==> src/rtl/snake_pkg.sv <==
// snake_pkg: shared direction codes, PS/2 set-2 scan codes, receiver FSM states and key-map helper
package snake_pkg;
  localparam logic [1:0] DIR_UP    = 2'b00;
  localparam logic [1:0] DIR_DOWN  = 2'b01;
  localparam logic [1:0] DIR_LEFT  = 2'b10;
  localparam logic [1:0] DIR_RIGHT = 2'b11;
  localparam logic [7:0] SC_W      = 8'h1D;
  localparam logic [7:0] SC_A      = 8'h1C;
  localparam logic [7:0] SC_S      = 8'h1B;
  localparam logic [7:0] SC_D      = 8'h23;
  localparam logic [7:0] SC_UP     = 8'h75;
  localparam logic [7:0] SC_DOWN   = 8'h72;
  localparam logic [7:0] SC_LEFT   = 8'h6B;
  localparam logic [7:0] SC_RIGHT  = 8'h74;
  localparam logic [7:0] SC_SPACE  = 8'h29;
  localparam logic [7:0] SC_EXT    = 8'hE0;
  localparam logic [7:0] SC_BRK    = 8'hF0;
  typedef enum logic [1:0] {RX_IDLE, RX_DATA, RX_PARITY, RX_STOP} rx_state_t;
  typedef struct packed {
    logic       hit;
    logic [1:0] dir;
  } key_t;
  // WASD are plain codes; arrows only count when preceded by E0.
  function automatic key_t map_key(input logic ext, input logic [7:0] code);
    key_t k;
    k.hit = 1'b1;
    k.dir = DIR_UP;
    if ((!ext && code == SC_W) || (ext && code == SC_UP)) k.dir = DIR_UP;
    else if ((!ext && code == SC_S) || (ext && code == SC_DOWN)) k.dir = DIR_DOWN;
    else if ((!ext && code == SC_A) || (ext && code == SC_LEFT)) k.dir = DIR_LEFT;
    else if ((!ext && code == SC_D) || (ext && code == SC_RIGHT)) k.dir = DIR_RIGHT;
    else k.hit = 1'b0;
    return k;
  endfunction
endpackage

==> src/rtl/ps2_dir_decoder_if.sv <==
// ps2_dir_decoder_if: PS/2 pins plus decoded direction/command/byte outputs.
//   master: the decoder (reads ps2_clk/ps2_data, drives dir, dir_valid, start_pulse, byte_data, byte_valid, frame_err)
//   slave : keyboard/consumer side (drives the PS/2 pins, reads the decoded outputs)
interface ps2_dir_decoder_if;
  logic       ps2_clk;
  logic       ps2_data;
  logic [1:0] dir;
  logic       dir_valid;
  logic       start_pulse;
  logic [7:0] byte_data;
  logic       byte_valid;
  logic       frame_err;
  modport master(input ps2_clk, ps2_data, output dir, dir_valid, start_pulse, byte_data, byte_valid, frame_err);
  modport slave(output ps2_clk, ps2_data, input dir, dir_valid, start_pulse, byte_data, byte_valid, frame_err);
endinterface

==> src/rtl/ps2_rx_frame.sv <==
// ps2_rx_frame: synchronises PS/2 clk/data, samples 11-bit frames on ps2_clk falling edges, drops stalled frames.
//   in : clk, rst (sync, active high), ps2_clk, ps2_data (async)
//   out: byte_data (last good byte), byte_valid (1-cycle), frame_err (1-cycle)
//   PS2_PARITY_CHECK_EN: when defined, a frame with even parity over data+parity is dropped as an error.
module ps2_rx_frame
  import snake_pkg::*;
#(
  parameter int TIMEOUT_CYC = 25000,
  parameter int SYNC_STAGES = 2
) (
  input  logic       clk,
  input  logic       rst,
  input  logic       ps2_clk,
  input  logic       ps2_data,
  output logic [7:0] byte_data,
  output logic       byte_valid,
  output logic       frame_err
);
  localparam int CW = $clog2(TIMEOUT_CYC);
  logic [SYNC_STAGES-1:0] clk_sync_q, clk_sync_d, data_sync_q, data_sync_d;
  logic clk_prev_q, clk_prev_d;
  rx_state_t state_q, state_d;
  logic [7:0] shift_q, shift_d, byte_q, byte_d;
  logic [2:0] bit_cnt_q, bit_cnt_d;
  logic [CW-1:0] cnt_q, cnt_d;
  logic bv_q, bv_d, fe_q, fe_d;
  logic fall, bit_in, par_bad;
`ifdef PS2_PARITY_CHECK_EN
  logic par_q, par_d;
  assign par_bad = ~^{shift_q, par_q};
`else
  assign par_bad = 1'b0;
`endif
  // Synchronisers reset to 0 so a line held low across reset cannot fake a falling edge.
  assign fall   = clk_prev_q & ~clk_sync_q[SYNC_STAGES-1];
  assign bit_in = data_sync_q[SYNC_STAGES-1];
  always_comb begin
    clk_sync_d  = {clk_sync_q[SYNC_STAGES-2:0], ps2_clk};
    data_sync_d = {data_sync_q[SYNC_STAGES-2:0], ps2_data};
    clk_prev_d  = clk_sync_q[SYNC_STAGES-1];
    state_d     = state_q;
    shift_d     = shift_q;
    byte_d      = byte_q;
    bit_cnt_d   = bit_cnt_q;
    cnt_d       = (fall || state_q == RX_IDLE) ? '0 : cnt_q + CW'(1);
    bv_d        = 1'b0;
    fe_d        = 1'b0;
`ifdef PS2_PARITY_CHECK_EN
    par_d       = par_q;
`endif
    if (fall) begin
      case (state_q)
        RX_IDLE: begin
          state_d   = bit_in ? RX_IDLE : RX_DATA;
          fe_d      = bit_in;
          bit_cnt_d = '0;
        end
        RX_DATA: begin
          shift_d   = {bit_in, shift_q[7:1]};
          bit_cnt_d = bit_cnt_q + 3'd1;
          state_d   = (bit_cnt_q == 3'd7) ? RX_PARITY : RX_DATA;
        end
        RX_PARITY: begin
`ifdef PS2_PARITY_CHECK_EN
          par_d   = bit_in;
`endif
          state_d = RX_STOP;
        end
        default: begin
          state_d = RX_IDLE;
          fe_d    = ~bit_in | par_bad;
          bv_d    = bit_in & ~par_bad;
          byte_d  = (bit_in & ~par_bad) ? shift_q : byte_q;
        end
      endcase
    end else if (state_q != RX_IDLE && cnt_q == CW'(TIMEOUT_CYC - 1)) begin
      state_d = RX_IDLE;
      fe_d    = 1'b1;
    end
  end
  always_ff @(posedge clk) begin
    if (rst) begin
      clk_sync_q  <= '0;
      data_sync_q <= '0;
      clk_prev_q  <= 1'b0;
      state_q     <= RX_IDLE;
      shift_q     <= '0;
      byte_q      <= '0;
      bit_cnt_q   <= '0;
      cnt_q       <= '0;
      bv_q        <= 1'b0;
      fe_q        <= 1'b0;
`ifdef PS2_PARITY_CHECK_EN
      par_q       <= 1'b0;
`endif
    end else begin
      clk_sync_q  <= clk_sync_d;
      data_sync_q <= data_sync_d;
      clk_prev_q  <= clk_prev_d;
      state_q     <= state_d;
      shift_q     <= shift_d;
      byte_q      <= byte_d;
      bit_cnt_q   <= bit_cnt_d;
      cnt_q       <= cnt_d;
      bv_q        <= bv_d;
      fe_q        <= fe_d;
`ifdef PS2_PARITY_CHECK_EN
      par_q       <= par_d;
`endif
    end
  end
  assign byte_data  = byte_q;
  assign byte_valid = bv_q;
  assign frame_err  = fe_q;
endmodule

==> src/rtl/ps2_dir_decoder.sv <==
// ps2_dir_decoder: PS/2 keyboard front end for the snake game; turns WASD/arrow/Space make codes into dir + pulses.
//   in : clk, rst (sync, active high), bus.ps2_clk, bus.ps2_data
//   out: bus.dir, bus.dir_valid, bus.start_pulse, bus.byte_data, bus.byte_valid, bus.frame_err
//   PS2_PARITY_CHECK_EN: enables parity checking in ps2_rx_frame.
module ps2_dir_decoder
  import snake_pkg::*;
#(
  parameter int TIMEOUT_CYC = 25000,
  parameter int SYNC_STAGES = 2
) (
  input logic               clk,
  input logic               rst,
  ps2_dir_decoder_if.master bus
);
  logic [7:0] rx_byte;
  logic rx_valid, rx_err;
  logic ext_q, ext_d, brk_q, brk_d, dv_q, dv_d, sp_q, sp_d;
  logic [1:0] dir_q, dir_d;
  key_t k;
  ps2_rx_frame #(.TIMEOUT_CYC(TIMEOUT_CYC), .SYNC_STAGES(SYNC_STAGES)) u_rx (
    .clk(clk), .rst(rst), .ps2_clk(bus.ps2_clk), .ps2_data(bus.ps2_data),
    .byte_data(rx_byte), .byte_valid(rx_valid), .frame_err(rx_err)
  );
  // Prefixes only set flags; the next non-prefix byte consumes and clears both.
  always_comb begin
    ext_d = ext_q;
    brk_d = brk_q;
    dir_d = dir_q;
    dv_d  = 1'b0;
    sp_d  = 1'b0;
    k     = map_key(ext_q, rx_byte);
    if (rx_valid) begin
      if (rx_byte == SC_EXT) ext_d = 1'b1;
      else if (rx_byte == SC_BRK) brk_d = 1'b1;
      else begin
        ext_d = 1'b0;
        brk_d = 1'b0;
        dv_d  = ~brk_q & k.hit;
        dir_d = (~brk_q & k.hit) ? k.dir : dir_q;
        sp_d  = ~brk_q & ~ext_q & (rx_byte == SC_SPACE);
      end
    end
  end
  always_ff @(posedge clk) begin
    if (rst) begin
      ext_q <= 1'b0;
      brk_q <= 1'b0;
      dir_q <= DIR_RIGHT;
      dv_q  <= 1'b0;
      sp_q  <= 1'b0;
    end else begin
      ext_q <= ext_d;
      brk_q <= brk_d;
      dir_q <= dir_d;
      dv_q  <= dv_d;
      sp_q  <= sp_d;
    end
  end
  assign bus.dir         = dir_q;
  assign bus.dir_valid   = dv_q;
  assign bus.start_pulse = sp_q;
  assign bus.byte_data   = rx_byte;
  assign bus.byte_valid  = rx_valid;
  assign bus.frame_err   = rx_err;
endmodule

==> src/flat_wrapper.sv <==
// flat-port wrapper written by rule: the top's interface ports become plain ports
module ps2_dir_decoder_flat import snake_pkg::*;
#(
  parameter int TIMEOUT_CYC = 25000,
  parameter int SYNC_STAGES = 2
)
  (clk, rst, bus_ps2_clk, bus_ps2_data, bus_dir, bus_dir_valid, bus_start_pulse, bus_byte_data, bus_byte_valid, bus_frame_err);
  ps2_dir_decoder_if bus_i ();
  input logic clk;
  input logic rst;
  input wire logic [$bits(bus_i.ps2_clk)-1:0] bus_ps2_clk;
  input wire logic [$bits(bus_i.ps2_data)-1:0] bus_ps2_data;
  output wire logic [$bits(bus_i.dir)-1:0] bus_dir;
  output wire logic [$bits(bus_i.dir_valid)-1:0] bus_dir_valid;
  output wire logic [$bits(bus_i.start_pulse)-1:0] bus_start_pulse;
  output wire logic [$bits(bus_i.byte_data)-1:0] bus_byte_data;
  output wire logic [$bits(bus_i.byte_valid)-1:0] bus_byte_valid;
  output wire logic [$bits(bus_i.frame_err)-1:0] bus_frame_err;
  assign bus_i.ps2_clk = bus_ps2_clk;
  assign bus_i.ps2_data = bus_ps2_data;
  assign bus_dir = bus_i.dir;
  assign bus_dir_valid = bus_i.dir_valid;
  assign bus_start_pulse = bus_i.start_pulse;
  assign bus_byte_data = bus_i.byte_data;
  assign bus_byte_valid = bus_i.byte_valid;
  assign bus_frame_err = bus_i.frame_err;
  ps2_dir_decoder #(.TIMEOUT_CYC(TIMEOUT_CYC), .SYNC_STAGES(SYNC_STAGES)) u_core (.clk(clk), .rst(rst), .bus(bus_i));
endmodule
==> config.mk <==
export PLATFORM = asap7
export DESIGN_NAME = ps2_dir_decoder_flat
export DESIGN_NICKNAME = d
export VERILOG_FILES = /design/src/rtl/snake_pkg.sv /design/src/rtl/ps2_dir_decoder_if.sv /design/src/rtl/ps2_rx_frame.sv /design/src/rtl/ps2_dir_decoder.sv /design/src/flat_wrapper.sv
export SDC_FILE = /design/constraint.sdc
export NUM_CORES = 1
export LEC_CHECK = 0
export ABC_AREA = 1
export BUFFER_PORTS_ARGS = -buffer_cell BUFx4_ASAP7_75t_R
export CAP_MARGIN = 20
export CORE_MARGIN = 3
export CORE_UTILIZATION = 55
export CORNER = BC
export CTS_CLUSTER_DIAMETER = 50
export CTS_CLUSTER_SIZE = 40
export DETAILED_ROUTE_END_ITERATION = 8
export GPL_ROUTABILITY_DRIVEN = 0
export GPL_TIMING_DRIVEN = 1
export HOLD_SLACK_MARGIN = 3.0
export PLACE_DENSITY = 0.8
export SLEW_MARGIN = 20
export SYNTH_ARGS = -nofsm -noshare
export SYNTH_HDL_FRONTEND = slang
export SYNTH_SLANG_ARGS = --single-unit
==> constraint.sdc <==
# times in ps, capacitances in fF
create_clock -name clk -period 210 [get_ports clk]
set_clock_uncertainty 15 [all_clocks]
set_input_delay 52.5 -clock clk [delete_from_list [all_inputs] [get_ports clk]]
set_output_delay 52.5 -clock clk [all_outputs]
set_load 1 [all_outputs]
Yosys cells after proc, flatten, opt, wreduce, memory -nomap -nowiden
Cells that the tools add are included.
W data, S select, Z words.
{"block": "word_totals", "reg_bits": 49, "out_inout_bits": 14}
{"block": "classes", "add_sub_neg": 2, "eq_ne": 16, "muxes": 20, "bitwise_logic": 13, "n_reduce_logical": 30}
{"op": "$eq A8 B7 Y1 const B", "count": 4}
{"op": "$eq A8 B5 Y1 const B", "count": 3}
{"op": "$eq A8 B6 Y1 const B", "count": 2}
{"op": "$eq A8 B8 Y1 const B", "count": 2}
{"op": "$add A15 B1 Y15 const B", "count": 1}
{"op": "$eq A15 B15 Y1 const B", "count": 1}
{"op": "$mux W2", "count": 7}
{"op": "$mux W1", "count": 10}
{"op": "$logic_and A1 B1 Y1", "count": 9}
{"op": "$not A1 Y1", "count": 9}
{"op": "$reduce_and A2 Y1", "count": 4}
{"op": "$pmux W2 S3", "count": 1}
{"op": "$pmux W3 S2", "count": 1}
{"op": "$reduce_bool A2 Y1", "count": 3}
{"op": "$logic_or A1 B1 Y1", "count": 5}
{"op": "$reduce_or A5 Y1", "count": 1}
{"op": "$and A1 B1 Y1", "count": 4}
{"op": "$reduce_and A4 Y1", "count": 1}
{"op": "$reduce_or A2 Y1", "count": 2}
{"op": "$reduce_or A4 Y1", "count": 1}
{"op": "$add A3 B1 Y3 const B", "count": 1}
{"op": "$eq A3 B3 Y1 const B", "count": 1}
{"op": "$reduce_and A3 Y1", "count": 1}
{"op": "$reduce_or A3 Y1", "count": 1}
{"op": "other kinds (6)", "count": 6}

Logic depth before layout (Yosys ltp)
Gate-level depths: netlist of run 1.
{"block": "logic_depth", "word_depth": 9, "ltp_mapped": 10, "mapped_depth_nobuf": 10}

Cells and area by module
Synthesis of run 1 repeated with hierarchy kept, for this count alone.
{"block": "unflattened", "hier_cells": 300, "area_unflattened_um2": 37.675}
{"module": "ps2_rx_frame", "n_inst": 1, "cells_per_inst": 215, "area_each_um2": 28.256}
{"module": "ps2_dir_decoder", "n_inst": 1, "cells_per_inst": 85, "area_each_um2": 9.419}

Worst setup path after synthesis of run 1
No wires, ideal clock.
{"block": "synth_path", "path_type": "flip-flop to flip-flop", "start": "register u_core.u_rx.byte_q[6] (netlist: u_core.u_rx.byte_data[6])", "end": "register u_core.dir_q[0] (netlist: u_core.bus.dir[0])", "t_arrival_ps": 159.5, "setup_slack_ps": 20.2, "path_stages_with_launch": 11, "n_path_buf": 0, "synth_period_minus_slack_ps": 189.8, "cell_sequence": "DFFHQNx1 INVx4 NAND2x2 NOR2x2 NAND3x1 NAND2x2 NOR2x2 AOI21x1 INVx2 NAND2x1 NAND2x2"}
{"block": "synth_via", "elab_chain_len": 9}
{"element": "start, declared", "line": "ps2_rx_frame.sv:23", "rtl": "logic [7:0] shift_q, shift_d, byte_q, byte_d;"}
{"element": "start signal, assigned", "line": "ps2_rx_frame.sv:102", "rtl": "byte_q <= byte_d;"}
{"element": "$eq A8 B6 Y1 / $eq A8 B7 Y1 (equally long branches)", "line": "snake_pkg.sv:31", "rtl": "else if ((!ext && code == SC_D) || (ext && code == SC_RIGHT)) k.dir = DIR_RIGHT;"}
{"element": "$logic_and A1 B1 Y1", "line": "snake_pkg.sv:31"}
{"element": "$logic_or A1 B1 Y1", "line": "snake_pkg.sv:31"}
{"element": "$mux W1", "line": "snake_pkg.sv:31"}
{"element": "$mux W1", "line": "snake_pkg.sv:30", "rtl": "else if ((!ext && code == SC_A) || (ext && code == SC_LEFT)) k.dir = DIR_LEFT;"}
{"element": "$mux W1", "line": "snake_pkg.sv:29", "rtl": "else if ((!ext && code == SC_S) || (ext && code == SC_DOWN)) k.dir = DIR_DOWN;"}
{"element": "$mux W1", "line": "snake_pkg.sv:28", "rtl": "if ((!ext && code == SC_W) || (ext && code == SC_UP)) k.dir = DIR_UP;"}
{"element": "$and A1 B1 Y1", "line": "ps2_dir_decoder.sv:39", "rtl": "dir_d = (~brk_q & k.hit) ? k.dir : dir_q;"}
{"element": "$reduce_and A4 Y1 (no source line)"}
{"element": "end signal, assigned", "line": "ps2_dir_decoder.sv:54", "rtl": "dir_q <= dir_d;"}
{"element": "end, declared", "line": "ps2_dir_decoder.sv:18", "rtl": "logic [1:0] dir_q, dir_d;"}
Several ways; a longest one is shown, not always the timed one.
A chain may end at the register's enable or synchronous reset.

Worst setup path after layout of run 1
{"block": "layout_path", "start": "register u_core.u_rx.byte_q[3] (netlist: u_core.u_rx.byte_data[3])", "end": "output port bus_byte_data[3]"}
{"element": "end, declared", "line": "flat_wrapper.sv:16", "rtl": "output wire logic [$bits(bus_i.byte_data)-1:0] bus_byte_data;"}
No word-level cell between the ends.

==> Implementation_results.wiki, run 1 <==
{| class="wikitable"
! Metric !! Value
|-
| Buffer type at the clock tree root || BUFx2
|-
| Sum of M3 wire segment lengths after detailed routing || about 260 um
|-
| Number of buffers created by CTS || 5
|-
| Type of the worst min-delay path || in -> reg
|-
| Sum of M4 wire segment lengths after detailed routing || roughly 32 um
|-
| CTS clk-pin slew, worst paths || 32 ps
|-
| Global-route wire length before repair || 893 um
|-
| Share of synthesized area occupied by flip-flops and latches || 0.397
|-
| P&R area growth vs syn || 11.1%
|-
| Library cell contributing the largest single delay on the critical path || DFFHQNx1
|-
| CTS tree || built
|-
| TritonCTS sink count || between 40 and 50
|-
| Post-Syn Area per Cell || ~0.13 um2
|-
| Full die area || around 200 um2
|-
| Crit start category || flop
|-
| Startpoint-to-endpoint class of the critical path || reg -> out
|-
| Std-Cell Core Area || 63.0 um2
|-
| Initial drt markers || 44
|-
| HPWL after DPL || 423 um
|-
| Maximum fanout along the worst path || 5
|-
| Final setup TNS || 0 ps
|-
| Post-layout nets || just over 300
|-
| Fraction of layout cells with a size suffix above 1 || 0.343
|-
| Overall routed net length || 525 um
|-
| Final hold slack || approximately 11 ps
|-
| Hold Fails Final Rpt || 0
|-
| Post-synthesis instance area || about 36 um2
|-
| Maximum cell stage delay along the critical path || 56 ps
|-
| Worst setup EP type || primary output
|-
| Clock period minus final worst setup slack || between 200 and 250 ps
|-
| Maximum operating frequency || a little under 5000 MHz
|-
| Top-level I/O count || 18
|-
| Slew headroom || 0.860
|-
| Fraction of the cycle the final worst path needs || 0.969
|-
| Initial cell density of the core || 0.571
|-
| Leakage power of the design || around 26 nW
|-
| DR vias || approximately 2200
|-
| Ratio of total power to cell area || around 13000 nW/um2
|-
| Largest net degree at the start of global routing || 20
|-
| Worst endpoint data arrival time || around 140 ps
|-
| CP Cell Sequence || INVx3, BUFx4
|-
| Antenna viol nets, final || 0
|-
| Max H-tree Level || 2
|-
| Antenna cell count || 0
|-
| Count of input and output buffers || 17
|-
| Required time of the critical path || ~140 ps
|-
| Number of slew-limit violations in the final report || 0
|-
| Synth Warn # || 1
|-
| RSZ-0062 raised after global routing || false
|-
| Actual transition at the worst max-transition pin || approximately 45 ps
|-
| Final Core Density || 0.634
|-
| Site row count || 29
|-
| #FFs+latches synth || 49
|-
| Total routed wire length on the M2 layer || 219 um
|-
| Hold Buf Count CTS || 0
|-
| Clock tree buffer depth || 2
|-
| DR pass1 iterations || 3
|-
| Number of cells produced by synthesis || 280
|-
| Average via count per standard cell || approximately 6.0
|-
| Height of the die || 14.1 um
|-
| Vias in the first global route || slightly above 2000
|-
| Mean routed wirelength per cell || 1.45 um
|-
| Status || complete, no violations
|-
| Global-route congestion overflow total || 0
|-
| Post-route insts no fill || 361
|-
| Number of nets produced by synthesis || approximately 280
|-
| Max VDD drop || approximately 0.0047 V
|-
| Setup-violating endpoint count in the final report || 0
|-
| Count of unresolved DRC violations after routing || 0
|-
| Max-cap violations || 0
|-
| GRT Overall Usage || 0.0336
|-
| Die width || between 10 and 15 um
|-
| Latest clock arrival within the worst-skew pair || about 41 ps
|-
| Distinct cells, synth || 36
|-
| Number of instances in the placed design || between 300 and 400
|}
[Yosys cell counts (all sizes together)]
| cell type | instances | area share |
|---|---|---|
| AND2 | 11 | 0.030 |
| AND3 | 16 | 0.043 |
| AND4 | 5 | 0.015 |
| AND5 | 1 | 0.0032 |
| AO21 | 19 | 0.047 |
| AO22 | 1 | 0.0036 |
| AOI21 | 19 | 0.062 |
| AOI211 | 1 | 0.0049 |
| BUF | 9 | 0.024 |
| DFFHQN | 49 | 0.40 |
| INV | 56 | 0.076 |
| NAND2 | 38 | 0.11 |
| NAND3 | 5 | 0.030 |
| NOR2 | 22 | 0.068 |
| NOR3 | 2 | 0.0089 |
| OA21 | 6 | 0.017 |
| OA211 | 10 | 0.032 |
| OAI21 | 3 | 0.0097 |
| OR2 | 1 | 0.0024 |
| OR4 | 5 | 0.014 |
| OR5 | 1 | 0.0032 |
[per-layer routing]
layer / vias up / global-route usage / part of all wire
M7: - / 0 / 0
M6: 0 / 0 / 0
M5: 0 / 0.00774 / 0.021
M4: 17 / 0.0136 / 0.061
M3: 50 / 0.0688 / 0.50
M2: 1157 / 0.0718 / 0.42
M1: 937 / - / -
[final timing paths]
path              cells past startpoint  slack (ps)                             startpoint                                     to
setup / recovery                      2           7  u_core.u_rx.byte_data[3]$_SDFFE_PP0P_                       bus_byte_data[3]
hold / removal                        2          11                           bus_ps2_data  u_core.u_rx.data_sync_q[0]$_SDFF_PP0_
setup reg to reg                      9          11  u_core.u_rx.byte_data[2]$_SDFFE_PP0P_         u_core.bus.dir[0]$_SDFFE_PP1P_
hold reg to reg                       1          20   u_core.u_rx.clk_sync_q[0]$_SDFF_PP0_   u_core.u_rx.clk_sync_q[1]$_SDFF_PP0_
[flip-flops by register name (all words and copies together), names as in the netlist, 2 cells and up]
register	flops
u_core.u_rx.bit_cnt_q	3
u_core.u_rx.clk_sync_q	2
u_core.u_rx.byte_data	8
u_core.bus.dir	2
u_core.u_rx.data_sync_q	2
u_core.u_rx.state_q	2
u_core.u_rx.shift_q	8
u_core.u_rx.cnt_q	15
[cell families (layout without fill, tap and decap cells)]
| family | Yosys count | in the layout | share of synthesized area |
|---|---|---|---|
| AND/OR/NAND/NOR | 107 | 107 | 0.327 |
| AO/OA/AOI/OAI | 59 | 59 | 0.176 |
| flip-flops | 49 | 49 | 0.397 |
| buffers and inverters | 65 | 88 | 0.100 |
[cell type report]
| cell class | instances | area [um2] |
|---|---|---|
| inverter | 56 | 2.77 |
| multi-input combinational | 166 | 18.1 |
| timing repair buffer | 25 | 2.49 |
| tap | 58 | 1.69 |
| clock buffer | 7 | 0.554 |
| sequential | 49 | 14.4 |
| fill | 340 | 23.0 |
[repair_timing]
action                                  CTS  global route
setup buffers                             0             1
endpoints found under the setup margin    1             5
resized for setup                         1             6
[power breakdown]
group          total (mW)  internal [mW]  switching, mW  leakage, nW
Clock               0.157         0.0500          0.107        0.348
Combinational      0.0204        0.00938         0.0110         17.3
Sequential          0.353          0.352        0.00172         8.22
Total               0.530          0.411          0.119         25.8
[through the flow]
stage	setup slack, ps	power, mW	instance area, um2
final	6.60	0.530	40.0
after global routing	0.227	0.545	40.0
after CTS	1.62	0.533	39.8
after detailed placement	7.14	0.388	39.2
after global placement	11.4	0.388	39.2
after floorplan	20.2	0.383	36.0
[worst max-delay path: cells and delay by family (launching register included)]
kind	cells	cell delay, ps
DFF	1	56
buffers and inverters	2	39
[cell usage in the layout (no fill, tap or decap), types with 3 or more instances in the layout]
master / instances
AND3x1: 14
OA211x2: 10
OA21x2: 6
NOR2x1: 13
BUFx3: 7
AO21x1: 18
NAND2x1: 27
INVx2: 7
OR4x1: 5
DFFHQNx2: 5
BUFx2: 6
INVx1: 43
BUFx4: 17
NAND2x2: 11
NAND3x1: 3
INVx3: 4
AND2x2: 9
OAI21x1: 3
NOR2x2: 9
AND4x1: 4
DFFHQNx1: 44
AOI21x1: 19
No activity file was read; power rests on OpenSTA's default activity.
==> inputs of run 2 (changes only) <==
Settings changed: PLACE_DENSITY 0.8 to 0.75, RECOVER_POWER from default to 100.
==> Implementation_results.wiki, run 2 (synthesis results as in run 1) <==
{| class="wikitable"
! Metric !! Value
|-
| TritonCTS sink count || 49
|-
| DR pass1 iterations || 2
|-
| DR vias || approximately 2200
|-
| Fraction of the cycle the final worst path needs || 0.969
|-
| Fraction of layout cells with a size suffix above 1 || 0.329
|-
| Final setup TNS || 0 ps
|-
| Power share of the sequential group || 0.596
|-
| Worst endpoint data arrival time || around 140 ps
|-
| Biggest register || u_core.u_rx.cnt_q
|-
| GRT Overall Usage || 0.0356
|-
| HPWL after DPL || roughly 430 um
|-
| Std-Cell Core Area || around 63 um2
|-
| Worst setup EP type || primary output
|-
| Clock tree buffer depth || 2
|-
| Global-route wire length before repair || 935 um
|-
| RSZ-0062 raised after global routing || false
|-
| Die width || 14.1 um
|-
| Maximum operating frequency || ~5000 MHz
|-
| Status || complete, no violations
|-
| Startpoint-to-endpoint class of the critical path || reg -> out
|-
| Leakage power of the design || between 20 and 30 nW
|-
| Average via count per standard cell || 5.96
|-
| Initial drt markers || 57
|-
| Site row count || 29
|-
| Maximum fanout along the worst path || 5
|-
| CTS clk-pin slew, worst paths || between 30 and 40 ps
|-
| Count of unresolved DRC violations after routing || 0
|-
| Area post-placement || just under 40 um2
|-
| Proportion of total power due to net switching || 0.211
|-
| Count of input and output buffers || 17
|-
| Latest clock arrival within the worst-skew pair || around 42 ps
|-
| Total non-filler cell area in the finished layout || 40.3 um2
|-
| Antenna viol nets, final || 0
|-
| Full die area || a little under 200 um2
|-
| Antenna cell count || 0
|-
| Post-layout nets || approximately 310
|-
| Part of the power in combinational logic || 0.033
|-
| Clock period minus final worst setup slack || just over 200 ps
|-
| P&R area growth vs syn || 12.0%
|-
| Commonest non-fill, non-tap cell in the layout || DFFHQNx1
|-
| Largest net degree at the start of global routing || 20
|-
| Max VDD drop || 0.00335 V
|-
| Initial cell density of the core || 0.571
|-
| Setup-violating endpoint count in the final report || 0
|-
| Global-route congestion overflow total || 0
|-
| Max H-tree Level || 2
|-
| Hold Fails Final Rpt || 0
|-
| Max reg flops || 15
|-
| Number of slew-limit violations in the final report || 0
|-
| CTS tree || built
|-
| Buffer type at the clock tree root || BUFx2
|-
| Ratio of total power to cell area || around 15000 nW/um2
|-
| Vias in the first global route || 2045
|-
| Slew headroom || 0.830
|-
| Top-level I/O count || 18
|-
| Type of the worst min-delay path || in -> reg
|-
| Int Power || between 0.4 and 0.5 mW
|-
| Max-cap violations || 0
|-
| Overall routed net length || approximately 530 um
|-
| Clk pwr share || 0.371
|-
| Crit start category || flop
|-
| Total net switching power || about 0.13 mW
|-
| Required time of the critical path || between 100 and 150 ps
|-
| Most frequent cells in the layout || DFFHQNx1 (46), INVx1 (45), NAND2x1 (28)
|-
| Number of buffers created by CTS || 5
|-
| Mean routed wirelength per cell || between 1 and 1.5 um
|-
| Post-route insts no fill || approximately 360
|-
| Actual transition at the worst max-transition pin || approximately 54 ps
|-
| Number of instances in the placed design || around 350
|-
| Height of the die || 14.1 um
|}
[run 2: cell types whose count changed in the layout (fill, tap and decap cells not counted), moves of 2 or more]
cell and change:
BUFx2 +4, DFFHQNx1 +2, INVx1 +2, DFFHQNx2 -2, BUFx3 -5, INVx2 -2
[run 2: final timing paths]
kind / slack [ps] / cells past startpoint / endpoint / startpoint
hold / removal: 10 / 2 / u_core.u_rx.clk_sync_q[0]$_SDFF_PP0_ / bus_ps2_clk
setup / recovery: 6 / 2 / bus_byte_data[3] / u_core.u_rx.byte_data[3]$_SDFFE_PP0P_
setup reg to reg: 10 / 9 / u_core.bus.dir[0]$_SDFFE_PP1P_ / u_core.ext_q$_SDFFE_PP0P_
hold reg to reg: 20 / 1 / u_core.u_rx.data_sync_q[1]$_SDFF_PP0_ / u_core.u_rx.data_sync_q[0]$_SDFF_PP0_
[run 2: metrics by stage]
step | power, mW | hold slack [ps] | util | setup WS, ps
floorplan | 0.383 | 17.8 | - | 20.2
global placement | 0.388 | 18.1 | 0.623 | 11.7
detailed placement | 0.388 | 18.4 | 0.623 | 5.50
CTS | 0.598 | 8.83 | 0.638 | 1.03
global route | 0.608 | 6.79 | 0.639 | 0.0101
finish | 0.593 | 10.5 | 0.639 | 6.44
[run 2: layer usage]
| metal | routed length [um] | GRT usage | vias to the layer above |
|---|---|---|---|
| M3 | 252 | 0.0669 | 59 |
| M6 | 0 | 0 | 0 |
| M5 | 12 | 0.0122 | 0 |
| M2 | 230 | 0.0813 | 1142 |
| M1 | - | - | 939 |
| M7 | 0 | 0 | - |
| M4 | 35 | 0.0124 | 16 |
[run 2: power by group through the flow]
| stage | registers [mW] | clock network (mW) | logic, mW |
|---|---|---|---|
| after floorplan | 0.367 | 0 | 0.0156 |
| after detailed placement | 0.367 | 0 | 0.0203 |
| final | 0.353 | 0.220 | 0.0194 |
| after global routing | 0.354 | 0.233 | 0.0206 |
| after global placement | 0.367 | 0 | 0.0202 |
| after CTS | 0.353 | 0.225 | 0.0203 |
[run 2: what timing repair did]
action | in CTS | in global routing
hold buffers | 0 | 0
pin swaps | 0 | 0
setup endpoints to repair | 2 | 3
gates resized for setup | 2 | 1
setup buffers | 0 | 2
[run 2: layout make-up]
| type | count | area, um2 |
|---|---|---|
| repair buffers | 26 | 2.57 |
| clock buffers | 7 | 0.919 |
| well taps | 58 | 1.69 |
| flip-flops and latches | 49 | 14.3 |
| multi-input cells | 166 | 18.0 |
| inverters | 56 | 2.74 |
| fillers | 324 | 22.7 |
[run 2: critical path: stages, from the launching register on]
cell	delay [ps]
DFFHQNx1	56
INVx3	17
BUFx4	22
==> inputs of run 3 (changes only) <==
Clock period 210 ps to 260 ps, I/O delays scaled along.
==> Implementation_results.wiki, run 3 (synthesis results as in run 1) <==
{| class="wikitable"
! Metric !! Value
|-
| Initial cell density of the core || 0.571
|-
| Commonest non-fill, non-tap cell in the layout || INVx1
|-
| Crit start category || flop
|-
| Fraction of layout cells with a size suffix above 1 || 0.278
|-
| Area post-placement || roughly 39 um2
|-
| Global-route wire length before repair || about 920 um
|-
| Hold Fails Final Rpt || 0
|-
| RSZ-0062 raised after global routing || false
|-
| Site row count || 29
|-
| Initial drt markers || slightly below 60
|-
| Setup-violating endpoint count in the final report || 0
|-
| Setup slack after layout || between 20 and 30 ps
|-
| Post_cts resized || 0
|-
| Mean routed wirelength per cell || around 1.5 um
|-
| Average via count per standard cell || ~6.0
|-
| CTS tree || built
|-
| DR vias || about 2100
|-
| Latest clock arrival within the worst-skew pair || 42 ps
|-
| Filler cell count || between 300 and 400
|-
| Actual transition at the worst max-transition pin || around 100 ps
|-
| Max H-tree Level || 2
|-
| Number of setup buffers added after CTS || 0
|-
| Antenna viol nets, final || 0
|-
| Dpl ws || approximately 58 ps
|-
| Overall power consumption || ~0.48 mW
|-
| CTS clk-pin slew, worst paths || 33 ps
|-
| HPWL after DPL || about 430 um
|-
| Std-Cell Core Area || between 60 and 70 um2
|-
| Leakage power of the design || roughly 25 nW
|-
| Buffer type at the clock tree root || BUFx2
|-
| Largest net degree at the start of global routing || 20
|-
| Count of unresolved DRC violations after routing || 0
|-
| Hold Buf Count CTS || 0
|-
| Max VDD drop || 0.00392 V
|-
| Fraction of the cycle the final worst path needs || 0.889
|-
| Type of the worst min-delay path || reg -> reg
|-
| Required time of the critical path || between 150 and 200 ps
|-
| Worst setup EP type || primary output
|-
| Max-cap violations || 0
|-
| DR pass1 iterations || 2
|-
| Total non-filler cell area in the finished layout || between 30 and 40 um2
|-
| Die width || 14.1 um
|-
| Antenna cell count || 0
|-
| Area occupied by registers || 14.3 um2
|-
| Vias in the first global route || just over 2000
|-
| TritonCTS sink count || 49
|-
| Global-route congestion overflow total || 0
|-
| Post-layout nets || roughly 300
|-
| Most frequent cells in the layout || INVx1 (51), DFFHQNx1 (49), NAND2x1 (29)
|-
| GRT Overall Usage || 0.0347
|-
| Number of slew-limit violations in the final report || 0
|-
| Clock tree buffer depth || 2
|-
| P&R area growth vs syn || 8.79%
|-
| Number of buffers created by CTS || 5
|-
| Height of the die || roughly 14 um
|-
| Reg-to-reg slack, setup || around 47 ps
|-
| Startpoint-to-endpoint class of the critical path || reg -> out
|-
| Status || complete, no violations
|-
| Count of input and output buffers || 17
|-
| Max reg flops || 15
|-
| Biggest register || u_core.u_rx.cnt_q
|-
| Maximum operating frequency || around 4300 MHz
|-
| Final setup TNS || 0 ps
|-
| Multi-input combinational cell area || approximately 18 um2
|-
| Top-level I/O count || 18
|-
| Clock period minus final worst setup slack || roughly 230 ps
|-
| Ratio of total power to cell area || 12300 nW/um2
|-
| Overall routed net length || 541 um
|-
| Slew headroom || 0.677
|-
| Worst endpoint data arrival time || approximately 150 ps
|-
| Full die area || between 150 and 200 um2
|-
| Maximum fanout along the worst path || 4
|}
[run 3: power by group]
group	internal [mW]	switching [mW]	total, mW	leakage [nW]
sequential	0.284	0.00140	0.285	7.99
clock	0.0873	0.0914	0.179	0.761
combinational	0.00689	0.00883	0.0157	15.8
total	0.378	0.102	0.480	24.5
[run 3: worst paths after layout]
path	start	end	cells past startpoint
worst max-delay path	u_core.u_rx.byte_data[5]$_SDFFE_PP0P_	bus_byte_data[5]	2
worst min-delay path	u_core.u_rx.data_sync_q[0]$_SDFF_PP0_	u_core.u_rx.data_sync_q[1]$_SDFF_PP0_	1
worst max register to register	u_core.u_rx.cnt_q[0]$_SDFF_PP0_	u_core.u_rx.cnt_q[10]$_SDFF_PP0_	7
worst min register to register	u_core.u_rx.data_sync_q[0]$_SDFF_PP0_	u_core.u_rx.data_sync_q[1]$_SDFF_PP0_	1
[run 3: stage by stage]
stage | hold WS [ps] | instances | util
6_report | 18.4 | 357 | 0.621
4_1_cts | 19.1 | 357 | 0.631
5_1_grt | 19.4 | 357 | 0.621
2_1_floorplan | 17.8 | 280 | -
3_5_place_dp | 18.4 | 349 | 0.616
3_3_place_gp | 18.0 | 349 | 0.616
[run 3: area by class of cell]
cell class / count / share of cell area
timing repair buffer: 20 / 0.0499
tap: 58 / 0.0432
multi-input combinational: 166 / 0.452
sequential: 49 / 0.365
clock buffer: 8 / 0.0242
inverter: 56 / 0.0655
[run 3: worst max-delay path, stage by stage, from the launching register on]
cell and delay (ps):
DFFHQNx1 57, INVx1 27, BUFx4 26
[run 3: metal layers]
layer / routed length [um] / vias to the layer above / share of wire / global-route usage
M7: 0 / - / 0 / 0
M6: 0 / 0 / 0 / 0
M5: 11 / 0 / 0.020 / 0.00917
M4: 37 / 15 / 0.068 / 0.0126
M3: 249 / 57 / 0.46 / 0.0648
M2: 243 / 1127 / 0.45 / 0.0815
M1: - / 928 / - / -
